==> src/rtl/hazard_pkg.sv <==
// Shared types and constants for the hazard control unit: FSM states,
// pipeline-buffer indices and a small parameter helper.
package hazard_pkg;

  typedef enum logic [2:0] {
    IDLE,
    LOAD_STALL,
    INT_DRAIN,
    INT_ENTER,
    RET_FLUSH
  } state_t;

  localparam int BUF_IFID  = 0;
  localparam int BUF_IDEX  = 1;
  localparam int BUF_EXMEM = 2;
  localparam int BUF_MEMWB = 3;

  function automatic int max3(input int a, input int b, input int c);
    int m;
    m = (a > b) ? a : b;
    return (m > c) ? m : c;
  endfunction

endpackage

==> src/rtl/hazard_cmp.sv <==
// Load-use comparator: flags when the load in EX writes a register that the
// instruction in ID really reads, on either operand.
module hazard_cmp #(
  parameter int REG_AW = 3
) (
  input  logic              mem_read,
  input  logic [REG_AW-1:0] wr_addr,
  input  logic [REG_AW-1:0] src,
  input  logic              src_vld,
  input  logic [REG_AW-1:0] dst,
  input  logic              dst_vld,
  output logic              hit
);

  logic src_hit;
  logic dst_hit;

  // Bitwise AND with the valid bit keeps an undriven operand from matching.
  assign src_hit = src_vld & (src == wr_addr);
  assign dst_hit = dst_vld & (dst == wr_addr);
  assign hit     = mem_read & (src_hit | dst_hit);

endmodule

==> src/rtl/hazard_ctrl_unit.sv <==
// Sequential hazard control: load-use stalls, branch/return flushes and
// interrupt drain/entry, with a down-counter sizing each multi-cycle sequence.
module hazard_ctrl_unit
  import hazard_pkg::*;
#(
  parameter int               REG_AW         = 3,
  parameter int               N_BUF          = 4,
  parameter int               LOAD_STALL_CYC = 1,
  parameter int               INT_DRAIN_CYC  = 2,
  parameter int               RET_FLUSH_CYC  = 3,
  parameter logic [N_BUF-1:0] RET_FLUSH_MASK = 4'b0011
) (
  input  logic              clk,
  input  logic              rst,
  input  logic              mem_read_ex,
  input  logic [REG_AW-1:0] wr_addr_ex,
  input  logic [REG_AW-1:0] src_id,
  input  logic              src_vld_id,
  input  logic [REG_AW-1:0] dst_id,
  input  logic              dst_vld_id,
  input  logic              int_req,
  input  logic              branch_taken,
  input  logic              ret,
  output logic              stall,
  output logic [N_BUF-1:0]  flush,
  output logic              pc_hold,
  output logic              int_ack,
  output logic              busy
);

  localparam int CNT_MAX = max3(LOAD_STALL_CYC, INT_DRAIN_CYC, RET_FLUSH_CYC);
  localparam int CW      = $clog2(CNT_MAX) + 1;

  // The IDLE cycle that detects an event is itself the first cycle of the
  // load stall / return flush, so the counter covers the remaining ones.
  localparam logic [CW-1:0] LOAD_CNT_INIT =
    CW'((LOAD_STALL_CYC > 1) ? LOAD_STALL_CYC - 2 : 0);
  localparam logic [CW-1:0] RET_CNT_INIT =
    CW'((RET_FLUSH_CYC > 1) ? RET_FLUSH_CYC - 2 : 0);
  localparam logic [CW-1:0] INT_CNT_INIT = CW'(INT_DRAIN_CYC - 1);

  state_t          state;
  state_t          state_next;
  logic [CW-1:0]   cnt;
  logic [CW-1:0]   cnt_next;
  logic            int_pend;
  logic            int_pend_next;
  logic            busy_reg;

  logic            lu_hit;
  logic            stall_c;
  logic [N_BUF-1:0] flush_c;
  logic            pc_hold_c;
  logic            int_ack_c;

  logic [N_BUF-1:0] mask_br;
  logic [N_BUF-1:0] mask_bub;
  logic [N_BUF-1:0] mask_int;

  for (genvar gi = 0; gi < N_BUF; gi++) begin : g_mask
    assign mask_br[gi]  = (gi == BUF_IFID) || (gi == BUF_IDEX);
    assign mask_bub[gi] = (gi == BUF_IDEX);
    assign mask_int[gi] = (gi != BUF_MEMWB);
  end

  hazard_cmp #(
    .REG_AW (REG_AW)
  ) u_cmp (
    .mem_read (mem_read_ex),
    .wr_addr  (wr_addr_ex),
    .src      (src_id),
    .src_vld  (src_vld_id),
    .dst      (dst_id),
    .dst_vld  (dst_vld_id),
    .hit      (lu_hit)
  );

  always_comb begin
    state_next    = state;
    cnt_next      = cnt;
    int_pend_next = int_pend;
    stall_c       = 1'b0;
    flush_c       = '0;
    pc_hold_c     = 1'b0;
    int_ack_c     = 1'b0;

    case (state)
      IDLE: begin
        if (ret) begin
          flush_c       = RET_FLUSH_MASK;
          pc_hold_c     = 1'b1;
          int_pend_next = int_pend | int_req;
          if (RET_FLUSH_CYC > 1) begin
            state_next = RET_FLUSH;
            cnt_next   = RET_CNT_INIT;
          end
        end else if (branch_taken) begin
          // The dependent instruction is flushed, so a load-use hit is moot.
          flush_c       = mask_br;
          int_pend_next = int_pend | int_req;
        end else if (lu_hit) begin
          stall_c       = 1'b1;
          flush_c       = mask_bub;
          int_pend_next = int_pend | int_req;
          if (LOAD_STALL_CYC > 1) begin
            state_next = LOAD_STALL;
            cnt_next   = LOAD_CNT_INIT;
          end
        end else if (int_req || int_pend) begin
          stall_c       = 1'b1;
          pc_hold_c     = 1'b1;
          int_pend_next = 1'b0;
          state_next    = INT_DRAIN;
          cnt_next      = INT_CNT_INIT;
        end
      end

      LOAD_STALL: begin
        stall_c       = 1'b1;
        flush_c       = mask_bub;
        int_pend_next = int_pend | int_req;
        if (cnt == '0) state_next = IDLE;
        else           cnt_next   = cnt - CW'(1);
      end

      INT_DRAIN: begin
        stall_c   = 1'b1;
        pc_hold_c = 1'b1;
        if (branch_taken || ret) flush_c = mask_br;
        if (cnt == '0) state_next = INT_ENTER;
        else           cnt_next   = cnt - CW'(1);
      end

      INT_ENTER: begin
        int_ack_c  = 1'b1;
        flush_c    = mask_int;
        state_next = IDLE;
      end

      RET_FLUSH: begin
        flush_c       = RET_FLUSH_MASK;
        pc_hold_c     = 1'b1;
        int_pend_next = int_pend | int_req;
        if (cnt == '0) state_next = IDLE;
        else           cnt_next   = cnt - CW'(1);
      end

      default: begin
        state_next = IDLE;
        cnt_next   = '0;
      end
    endcase
  end

  always_ff @(posedge clk or negedge rst) begin
    if (!rst) begin
      state    <= IDLE;
      cnt      <= '0;
      int_pend <= 1'b0;
      busy_reg <= 1'b0;
    end else begin
      state    <= state_next;
      cnt      <= cnt_next;
      int_pend <= int_pend_next;
      busy_reg <= (state_next != IDLE);
    end
  end

  // Reset gates the combinational IDLE decode so outputs drop immediately.
  assign stall   = rst & stall_c & ~flush_c[BUF_IFID];
  assign flush   = flush_c & {N_BUF{rst}};
  assign pc_hold = rst & pc_hold_c;
  assign int_ack = rst & int_ack_c;
  assign busy    = busy_reg;

endmodule

==> config.mk <==
export PLATFORM = ihp-sg13g2
export DESIGN_NAME = hazard_ctrl_unit
export DESIGN_NICKNAME = d
export VERILOG_FILES = /design/src/rtl/hazard_pkg.sv /design/src/rtl/hazard_cmp.sv /design/src/rtl/hazard_ctrl_unit.sv
export SDC_FILE = /design/constraint.sdc
export NUM_CORES = 1
export LEC_CHECK = 0
export BUFFER_PORTS_ARGS = -buffer_cell sg13g2_buf_2
export CORE_MARGIN = 20
export CORE_UTILIZATION = 29
export DETAILED_ROUTE_END_ITERATION = 8
export GPL_TIMING_DRIVEN = 0
export PLACE_DENSITY_LB_ADDON = 0.1
export SYNTH_ARGS = -nofsm -noshare
export SYNTH_HDL_FRONTEND = slang
export SYNTH_HIERARCHICAL = 1
export SYNTH_SLANG_ARGS = --single-unit
==> constraint.sdc <==
create_clock -name clk -period 1.2 [get_ports clk]
set_input_delay 0.12 -clock clk [delete_from_list [all_inputs] [get_ports clk]]
set_output_delay 0.12 -clock clk [all_outputs]
set_load 0.05 [all_outputs]
== Word level (Yosys, flattened, before mapping) ==
Index checks and enable logic that the tools add are counted.
Storage, ports and cells
  logic and storage cells: 73
  output and inout port bits: 8
  bits in registers: 8
  bits of input ports: 17
Cells by class
  equality and inequality tests: 11
  add/sub/neg operators: 1
  mux-type cells: 33
  bitwise operators: 12
  reductions and logical operators: 12
Operators by type and width (number)
  $mux W3: 11
  $pmux W3 S3: 2
  $pmux W3 S5: 1
  $mux W1: 12
  $ne A3 B3 Y1 const B: 3
  $mux W2: 4
  $and A1 B1 Y1: 7
  $eq A3 B2 Y1 const B: 2
  $eq A3 B3 Y1: 2
  $logic_not A3 Y1: 2
  $pmux W1 S2: 3
  $reduce_or A2 Y1: 3
  $ne A5 B5 Y1 const B: 1
  $reduce_and A5 Y1: 1
  $and A4 B4 Y4: 1
  $eq A3 B1 Y1 const B: 1
  $eq A3 B3 Y1 const B: 1
  $reduce_bool A3 Y1: 1
  $reduce_or A3 Y1: 1
  $sub A3 B1 Y3 const B: 1
  $logic_or A1 B1 Y1: 2
  $ne A2 B2 Y1 const B: 1
  $not A1 Y1: 2
  $or A1 B1 Y1: 2
  2 further kinds: 2

== Depth between registers and ports, before layout ==
Gate-level depths: netlist of run 1.
  word-level depth: 10
  gate-level depth with buffers: 6
  gate-level depth less buffers: 6

== By module ==
The synthesis of run 1 kept the hierarchy.
Modules (own cells, without submodules)
  hazard_ctrl_unit: sequential area each 391.9 sq um, cells each 75, area an instance 1106.7 sq um, times used 1
  hazard_cmp: sequential area each 0.0 sq um, cells each 10, area an instance 123.4 sq um, times used 1

== Least setup slack after synthesis of run 1 ==
No wires, ideal clock.
  path kind: register to output
  from: reg state[0]
  to: out flush[2]
  data required time: 1.080 ns
  arrival: 1.236 ns
  slack: -0.156 ns
  path buffers: 2
  stages on the path, launching flop included: 5
  cell sequence: dfrbpq_1 buf_4 inv_1 nor3_1 buf_1
Between the ends
  word-level cells in the longest chain between the ends: 3
  elaborated cells between the ends (all ways): 7
  classes of those cells: eq/ne: 4; mux: 1; bitwise: 1; reduce/logical: 1
RTL lines
  from (decl): line hazard_ctrl_unit.sv:42  | state_t state;
  from (signal assigned): line hazard_ctrl_unit.sv:162  | state <= state_next;
  $eq A3 B3 Y1, or another cell as far along: line hazard_ctrl_unit.sv:87  | case (state)
  $pmux W3 S5 (*): line hazard_ctrl_unit.sv:87
  $and A4 B4 Y4 (*): line hazard_ctrl_unit.sv:171  | assign flush = flush_c & {N_BUF{rst}};
  to (decl): line hazard_ctrl_unit.sv:25  | output logic [N_BUF-1:0] flush,
Every way passes the cells marked *; elsewhere a longest branch is shown, timed or not.

== Worst setup path after layout of run 1 ==
  from: reg state[2]
  to: reg cnt[0]
Between the ends
  word-level cells in the longest chain between the ends: 4
  elaborated cells between the ends (all ways): 13
  classes of those cells: eq/ne: 8; mux: 1; bitwise: 1; reduce/logical: 3
RTL lines
  $eq A3 B3 Y1, or another cell as far along: line hazard_ctrl_unit.sv:87
  $reduce_or A3 Y1 (no line)
  $ne A2 B2 Y1 (no line)
  $reduce_and A5 Y1 (no line)
  to (signal assigned): line hazard_ctrl_unit.sv:163  | cnt <= cnt_next;
  to (decl): line hazard_ctrl_unit.sv:44  | logic [CW-1:0] cnt;
Several ways; a longest one is shown, not always the timed one.
A chain may end at the register's enable or synchronous reset.

==> reports/qor.yml, run 1 <==
power_and_ir_drop:
  design_power_total_mw: 1.63
  sw_frac_of_total_pct: 35.6
  vdd_drop_max_v: 0.00797
  p_int_mw: 1.05
  power_density_nw_per_um2: 901
  p_comb_share_pct: 58.6
  netSwitchingPower_uw: 580
  p_leak_nw: 145
  clockPowerShare_pct: 6.7
  seqPwrFrac_pct: 34.8
route:
  via_per_inst: 5.70
  drt_iter0_markers: 32
  antenna_left: 0
  vias: 713
  wirelength_microns: 3110
  dr.pass1.iters: 4
  remaining_drc_errors: 0
  detail_route.wl_per_cell_microns: 24.9
synthesis:
  yosysUniqueCellTypes: 27
  netlist_instances: 85
  synth-seq-area-share_pct: 31.9
  synth_seq_cells: 8
  synth.avg_cell_area_sq_um: 14.5
  syn_area_sq_um: 1230
  synthesis.nets: 102
  synth_warnings: 4
clocking:
  clock-sinks: 8
  cts_hold_buf: 0
  clk_latency_ns: 0.15
  cts_tree: "built"
  root_buffer: "buf_2"
  htree_levels: 1
  path_clk_slew_ns: 0.05
  cts_made_buffers: 3
  cts.path.max_buffers: 2
timing:
  min_period_ns: 1.18
  timing.slew.headroom_pct: 90.3
  finClkSkew_ns: 0.00361
  max_freq_mhz: 850
  drv_fanout: 0
  worst_slack_ns: 0.0241
  worstMarginPinSlew_ns: 0.242
  hold_viol_final: 0
  rsz0062_at_grt: "yes"
  setup_viol: 0
  finalCritPeriodShare_pct: 98.0
  slew_violations: 0
critical_path:
  crit_required_ns: 1.24
  cp_slowest_cell: "a221oi_1"
  startpoint_type: "flip-flop"
  path_max_fanout: 8
  cp.buffers_inverters: 3
  cp_common_cell: "mux2_1"
  path_cells: "buf_16, buf_2, inv_8, mux2_1, a221oi_1, mux2_1"
  crit_arrival_ns: 1.22
  critPathKind: "flip-flop to flip-flop"
  crit_family: "multiplexers"
  cp-end-kind: "flip-flop"
  critPathMaxStageDelay_ns: 0.23
placed_design:
  port-buffer-count: 23
  place_hpwl_microns: 2250
  dp_cells: 112
  gp_congestion: 0.517
  dpl_cell_area_sq_um: 1480
  preCtsSetupSlack_ns: -0.144
floorplan:
  fp.dieH_microns: 105
  placementRows: 16
  core_sq_um: 3920
  tapCellCount: 0
  pin_count: 25
  die_w_microns: 105
  start_util_pct: 31.4
  dieArea_sq_um: 11100
global_routing:
  grt.total_usage_pct: 3.72
  grt_pass1_wl_microns: 4390
  grt_pass1_vias: 685
  gr-total-overflow: 0
  antenna_found_initial: 0
  grt_max_degree: 9
layout:
  fin_cells: 125
  most-common-layout-cells: "17 x buf_2, 15 x buf_1, 9 x buf_8, 8 x xnor2_1"
  diodes: 0
  top_regs: "cnt: 3 flops, state: 3 flops"
  final_nets: 144
  layout_commonest_cell: "buf_2"
  stdcell_area_sq_um: 1810
  area_growth_pct: 46.9
  drive_above_1_share_pct: 38.4
worst_hold_path:
  timing.hold.worst.class: "input pin to async pin"
outcome:
  outcome: "completed"
flow_run:
  cap_violations: 0
-- cells by family after synthesis --
family                 after synthesis  share of synthesized area (%)
multiplexers                         3                           4.42
AO/OA/AOI/OAI                       18                           14.3
other                                1                          0.590
AND/OR/NAND/NOR                     36                           27.7
buffers and inverters               10                           10.5
XOR/XNOR                             9                           10.6
flip-flops                           8                           31.9
-- worst register-to-register path: cells and delay by family, from the launching register on --
kind                   cells  stage delay (ns)
AO/OA/AOI/OAI              1             0.23
buffers and inverters      3             0.25
flip-flops                 1             0.21
multiplexers               2             0.39
-- final cells by class --
class	count	area, sq um
inverters	5	39.9
plain buffers	2	14.5
repair buffers	40	553
fillers	246	2110
tie cells	1	7.26
flip-flops and latches	8	397
multi-input cells	66	767
clock buffers	3	27.2
-- path summary, 6_finish.rpt --
kind	from	endpoint	slack, ns	cells after the start
min in group clk	int_req	int_pend$_DFFE_PN0P_	0.16	3
setup reg to reg	state[2]$_DFF_PN0_	cnt[0]$_DFFE_PN0P_	0.02	6
max in group asynchronous	rst	int_pend$_DFFE_PN0P_	0.76	2
setup / recovery	state[2]$_DFF_PN0_	cnt[0]$_DFFE_PN0P_	0.02	6
hold reg to reg	int_pend$_DFFE_PN0P_	int_pend$_DFFE_PN0P_	0.29	2
hold / removal	rst	state[0]$_DFF_PN0_	0.16	1
-- routing by layer --
| layer | wire length, microns | global-route usage, % | share of wire, % | up-vias |
|---|---|---|---|---|
| Metal5 | 0 | 0 | 0 | - |
| Metal4 | 39 | 0 | 1.3 | 0 |
| Metal3 | 1280 | 5.21 | 41 | 14 |
| Metal1 | - | - | - | 376 |
| Metal2 | 1780 | 10.4 | 57 | 323 |
-- power groups by stage --
stage / Sequential [mW] / Clock, mW / Combinational, mW
5_1_grt: 0.575 / 0.124 / 1.03
3_3_place_gp: 0.560 / 0 / 0.789
6_report: 0.566 / 0.109 / 0.954
3_5_place_dp: 0.559 / 0 / 0.804
2_1_floorplan: 0.578 / 0 / 0.606
4_1_cts: 0.574 / 0.110 / 0.835
-- stage by stage --
| stage | util, % | hold WS (ns) | TNS [ns] |
|---|---|---|---|
| 2_1_floorplan | - | 0.217 | 0 |
| 3_3_place_gp | 37.1 | 0.278 | -0.110 |
| 3_5_place_dp | 37.8 | 0.279 | -0.373 |
| 4_1_cts | 40.6 | 0.157 | 0 |
| 5_1_grt | 46.1 | 0.152 | -0.188 |
| 6_report | 46.1 | 0.161 | 0 |
-- synthesized netlist by cell type --
library cell,n,area (sq um)
nor2_1,5,36.3
nand4_1,2,21.8
or2_1,1,9.07
nor2b_1,4,36.3
mux2_1,3,54.4
or2_2,1,10.9
nor4_2,1,21.8
a21oi_1,9,81.6
nor3_2,1,16.3
xor2_1,1,14.5
nor3_1,5,45.4
o21ai_1,6,54.4
xnor2_1,8,116
nand3_1,2,18.1
or3_1,2,25.4
buf_16,1,45.4
a221oi_1,2,29.0
dfrbpq_1,8,392
and2_1,3,27.2
nand2b_1,4,36.3
buf_4,2,29.0
nand2_1,5,36.3
inv_1,4,21.8
buf_1,2,14.5
a22oi_1,1,10.8
inv_8,1,18.1
tielo,1,7.26
-- timing repair --
item | in CTS | in global routing
gates resized for setup | 18 | 18
setup endpoints to repair | 8 | 4
pin swaps | 3 | 12
setup buffers | 7 | 6
gates cloned | 0 | 0
No activity file was read; power rests on OpenSTA's default activity.
==> inputs of run 2 (changes only) <==
==> constraint.sdc (replaced) <==
create_clock -name clk -period 1.2 [get_ports clk]
set_input_delay 0.06 -clock clk [delete_from_list [all_inputs] [get_ports clk]]
set_output_delay 0.06 -clock clk [all_outputs]
set_load 0.05 [all_outputs]
==> reports/qor.yml, run 2 (same netlist as run 1, synthesis figures left out) <==
outcome:
  outcome: "completed"
critical_path:
  ff2ff_path_depth: 5  # -1
  r2r_setup_slack_ns: 0.07  # +0.04 ns
  crit_arrival_ns: 1.18  # -0.04 ns
  path_max_fanout: 4  # -4
  reg2reg_from: "state[0]$_DFF_PN0_"
  crit_end: "cnt[0]$_DFFE_PN0P_"
  crit_required_ns: 1.24  # about the same
  critical_path.startpoint: "state[0]$_DFF_PN0_"
  critPathKind: "flip-flop to flip-flop"
  cp-end-kind: "flip-flop"
  reg2reg_to: "cnt[0]$_DFFE_PN0P_"
  startpoint_type: "flip-flop"
layout:
  most-common-layout-cells: "25 x buf_2, 8 x a21oi_1, 8 x xnor2_1, 8 x buf_1, 6 x o21ai_1"
  layout_commonest_cell: "buf_2"
  drive_above_1_share_pct: 35.0  # -3.4 points
  area_growth_pct: 30.1
  fillers: 257  # +4.5%
  final_nets: 136  # -5.6%
  diodes: 0  # unchanged
  top_regs: "cnt: 3 flops, state: 3 flops"
  fin_cells: 117  # -6.4%
  stdcell_area_sq_um: 1600  # -11%
  final_util_pct: 40.8  # -5.3 points
clocking:
  path_clk_slew_ns: 0.05  # about the same
  clk_latency_ns: 0.15  # about the same
  cts_hold_buf: 0  # unchanged
  cts_made_buffers: 3  # unchanged
  clock-sinks: 8  # unchanged
  root_buffer: "buf_2"
  cts_tree: "built"
  htree_levels: 1  # unchanged
  cts.path.max_buffers: 2  # unchanged
route:
  dr.pass1.iters: 4  # unchanged
  via_per_inst: 5.99  # +5.0%
  wirelength_microns: 2850  # -8.3%
  drt_iter0_markers: 55  # +72%
  remaining_drc_errors: 0  # unchanged
  detail_route.wl_per_cell_microns: 24.4  # -2.0%
  antenna_left: 0  # unchanged
  vias: 701  # -1.7%
timing:
  setup_viol: 0  # unchanged
  hold_viol_final: 0  # unchanged
  drv_fanout: 0  # unchanged
  min_period_ns: 1.13  # -0.0413 ns
  worstMarginPinSlew_ns: 0.226  # -0.0163 ns
  slew_violations: 0  # unchanged
  worst_slack_ns: 0.0654  # +0.0413 ns
  whs_ns: 0.0987  # -0.0627 ns
  finalCritPeriodShare_pct: 94.5  # -3.4 points
  max_freq_mhz: 881  # +3.6%
  timing.slew.headroom_pct: 91.0  # +0.65 points
  finClkSkew_ns: 0.00306  # -0.000553 ns
floorplan:
  start_util_pct: 31.4  # unchanged
  placementRows: 16  # unchanged
  fp.dieH_microns: 105  # unchanged
  core_sq_um: 3920  # unchanged
  pin_count: 25  # unchanged
  dieArea_sq_um: 11100  # unchanged
  die_w_microns: 105  # unchanged
  tapCellCount: 0  # unchanged
power_and_ir_drop:
  vdd_drop_max_v: 0.00560  # -30%
  power_density_nw_per_um2: 959  # +6.3%
  p_leak_nw: 154  # +6.1%
placed_design:
  port-buffer-count: 23  # unchanged
  dp_cells: 112  # unchanged
  dpl_cell_area_sq_um: 1480  # unchanged
  preCtsSetupSlack_ns: -0.0837  # +0.0600 ns
  gp_congestion: 0.517  # unchanged
  place_hpwl_microns: 2250  # unchanged
global_routing:
  grt_pass1_vias: 665  # -2.9%
  grt.total_usage_pct: 3.62  # -0.11 points
  grt_pass1_wl_microns: 4270  # -2.8%
  antenna_found_initial: 0  # unchanged
  grt_max_degree: 9  # unchanged
  gr-total-overflow: 0  # unchanged
flow_run:
  cap_violations: 0  # unchanged
worst_hold_path:
  timing.hold.worst.class: "input pin to async pin"
[run 2: power by group]
part	switching, mW	internal [mW]
logic	0.427	0.425
clock network	0.0576	0.0494
registers	0.0684	0.506
[run 2: timing repair]
| item | 4_1_cts | 5_1_grt |
|---|---|---|
| pin swaps | 3 | 3 |
| setup endpoints to repair | 5 | 3 |
| gates cloned | 0 | 0 |
| setup buffers | 4 | 1 |
| resized for setup | 13 | 6 |
[run 2: area by class of cell]
class	instances	area [sq um]	share of cell area [%]
multi-input cells	66	733	45.8
flip-flops and latches	8	397	24.8
repair buffers	32	381	23.8
inverters	5	39.9	2.49
clock buffers	3	27.2	1.70
plain buffers	2	14.5	0.907
tie cells	1	7.26	0.454
[run 2: how the worst min path moves through the flow]
stage	from	to	slack (ns)	depth (start not counted)
global route	rst	state[2]$_DFF_PN0_	0.09	1
floorplan	rst	busy$_DFF_PN0_	0.16	0
CTS	rst	state[2]$_DFF_PN0_	0.1	1
detailed placement	rst	state[0]$_DFF_PN0_	0.26	1
global placement	int_req	int_pend$_DFFE_PN0P_	0.26	3
finish	rst	state[0]$_DFF_PN0_	0.1	1
[run 2: critical path: stages, from the launching register on]
cell and delay [ns]:
dfrbpq_2 0.23, buf_1 0.09, xor2_1 0.12, mux2_1 0.16, a221oi_1 0.22, mux2_1 0.21
[run 2: per-layer routing]
metal	wire length (microns)	share of wire, %	track usage [%]	vias to the layer above
Metal1	-	-	-	361
Metal2	1520	53	10.2	321
Metal3	1230	43	5.01	19
Metal4	99	3.5	0	0
Metal5	0	0	0	-
[run 2: metrics by stage]
step / power [mW] / TNS, ns
final: 1.53 / 0
after global routing: 1.63 / -0.0237
after CTS: 1.54 / 0
after detailed placement: 1.36 / -0.219
after global placement: 1.35 / 0
after floorplan: 1.18 / 0
==> inputs of run 3 (changes only) <==
- CELL_PAD_IN_SITES_DETAIL_PLACEMENT: default -> 0
- CELL_PAD_IN_SITES_GLOBAL_PLACEMENT: default -> 1
==> reports/qor.yml, run 3 (same netlist as run 1, synthesis figures left out) <==
placed_design:
  dp_cells: 112  # unchanged
  gp_congestion: 0.496  # -4.1%
  port-buffer-count: 23  # unchanged
  place_hpwl_microns: 2260  # +0.24%
timing:
  finalCritPeriodShare_pct: 97.8  # +3.3 points
  finalSetupTns_ns: 0  # unchanged
  slew_violations: 0  # unchanged
  worstMarginPinSlew_ns: 0.225  # -0.000729 ns
  setup_viol: 0  # unchanged
  max_freq_mhz: 852  # -3.4%
  min_period_ns: 1.17  # +0.0394 ns
  drv_fanout: 0  # unchanged
  rsz0062_at_grt: "yes"
  timing.slew.headroom_pct: 91.0  # about the same
  hold_viol_final: 0  # unchanged
  finClkSkew_ns: 0.00304  # -0.0000159 ns
route:
  remaining_drc_errors: 0  # unchanged
  wirelength_microns: 2810  # -1.2%
  via_per_inst: 5.51  # -8.0%
  detail_route.wl_per_cell_microns: 23.3  # -4.5%
  antenna_left: 0  # unchanged
  route.metal4.wl_microns: 13  # -87%
  drt_iter0_markers: 23  # -58%
  dr.pass1.iters: 4  # unchanged
  vias: 667  # -4.9%
  routed.top_layer: "Metal4"
  route.metal3.wl_microns: 1290  # +4.3%
  metal2_length_microns: 1510  # -0.13%
critical_path:
  reg2reg_from: "state[2]$_DFF_PN0_"
  critical_path.startpoint: "state[1]$_DFF_PN0_"
  startpoint_type: "flip-flop"
  crit_arrival_ns: 1.11  # -0.07 ns
  crit_required_ns: 1.14  # -0.10 ns
  path_max_fanout: 6  # +2
  cp-end-kind: "primary output"
  critPathKind: "flip-flop to primary output"
power_and_ir_drop:
  p_leak_nw: 150  # -3.0%
  power_density_nw_per_um2: 977  # +1.9%
  vdd_drop_max_v: 0.00401  # -28%
global_routing:
  grt.total_usage_pct: 3.64  # +0.019 points
  grt_pass1_wl_microns: 4380  # +2.5%
  antenna_found_initial: 0  # unchanged
  gr-total-overflow: 0  # unchanged
  grt_max_degree: 9  # unchanged
  grt_pass1_vias: 711  # +6.9%
flow_run:
  cap_violations: 0  # unchanged
worst_hold_path:
  timing.hold.worst.class: "input pin to flip-flop"
  hold_path_startpoint: "int_req"
layout:
  area_growth_pct: 35.0
  drive_above_1_share_pct: 35.5  # +0.49 points
  fin_cells: 121  # +3.4%
  most-common-layout-cells: "25 x buf_2, 10 x buf_1, 8 x xnor2_1, 7 x a21oi_1, 6 x o21ai_1"
  top_regs: "cnt: 3 flops, state: 3 flops"
  final_nets: 140  # +2.9%
  layout_commonest_cell: "buf_2"
  diodes: 0  # unchanged
floorplan:
  pin_count: 25  # unchanged
  tapCellCount: 0  # unchanged
  start_util_pct: 31.4  # unchanged
  die_w_microns: 105  # unchanged
  placementRows: 16  # unchanged
  core_sq_um: 3920  # unchanged
  fp.dieH_microns: 105  # unchanged
  dieArea_sq_um: 11100  # unchanged
outcome:
  outcome: "completed"
clocking:
  clock-sinks: 8  # unchanged
  cts.path.max_buffers: 2  # unchanged
  cts_tree: "built"
  cts_hold_buf: 0  # unchanged
  path_clk_slew_ns: 0.05  # about the same
  htree_levels: 1  # unchanged
  clk_latency_ns: 0.15  # about the same
  cts_made_buffers: 3  # unchanged
  root_buffer: "buf_2"
==> run 3: changes by cell type in the layout (fill, tap and decap cells not counted) <==
cell	before	now
a21oi_1	8	7
a21oi_2	1	2
buf_1	8	10
buf_8	2	4
nor3_1	2	3
nor3_2	4	3
==> run 3: final timing paths <==
kind,to,slack [ns],cells past startpoint
max,stall,0.03,7
min,int_pend$_DFFE_PN0P_,0.1,3
max reg2reg,cnt[1]$_DFFE_PN0P_,0.08,6
min reg2reg,int_pend$_DFFE_PN0P_,0.29,2
max in group asynchronous,state[0]$_DFF_PN0_,0.81,2
min in group asynchronous,state[2]$_DFF_PN0_,0.11,1
==> run 3: routing by layer <==
metal / GRT usage, % / vias to the layer above
Metal5: 0 / -
Metal4: 0 / 0
Metal3: 6.01 / 4
Metal2: 8.91 / 294
Metal1: - / 369
==> run 3: final cells by class <==
class	instances	area (sq um)
buffer	4	83.5
sequential	8	397
clock buffer	3	27.2
inverter	5	39.9
timing repair buffer	34	374
fill	260	2260
tie	1	7.26
multi-input combinational	66	731
==> run 3: worst max-delay path, stage by stage (launching register included) <==
cell      delay, ns
dfrbpq_2       0.20
buf_8          0.08
buf_16         0.07
nor4_2         0.13
nor2b_2        0.14
a22oi_1        0.10
nor3_2         0.12
buf_8          0.12
==> run 3: report_power, final <==
group	internal [mW]	total, mW	switching, mW
Combinational	0.498	0.949	0.451
Clock	0.0495	0.109	0.0590
Sequential	0.506	0.564	0.0580
==> run 3: per-stage QoR <==
stage	power (mW)	worst slack [ns]	utilization, %	hold WS, ns	instance area (sq um)
global route	1.72	-0.0343	42.4	0.0995	1660
detailed placement	1.37	-0.106	37.8	0.252	1480
CTS	1.52	0.00263	40.2	0.0921	1570
finish	1.62	0.0260	42.4	0.0956	1660
floorplan	1.18	0.165	-	0.157	1240
global placement	1.35	-0.00320	37.1	0.251	1450
==> run 3: what timing repair did <==
item / CTS / global route
setup buffers: 3 / 4
gates resized for setup: 11 / 8
endpoints found under the setup margin: 6 / 5
pin swaps: 3 / 3
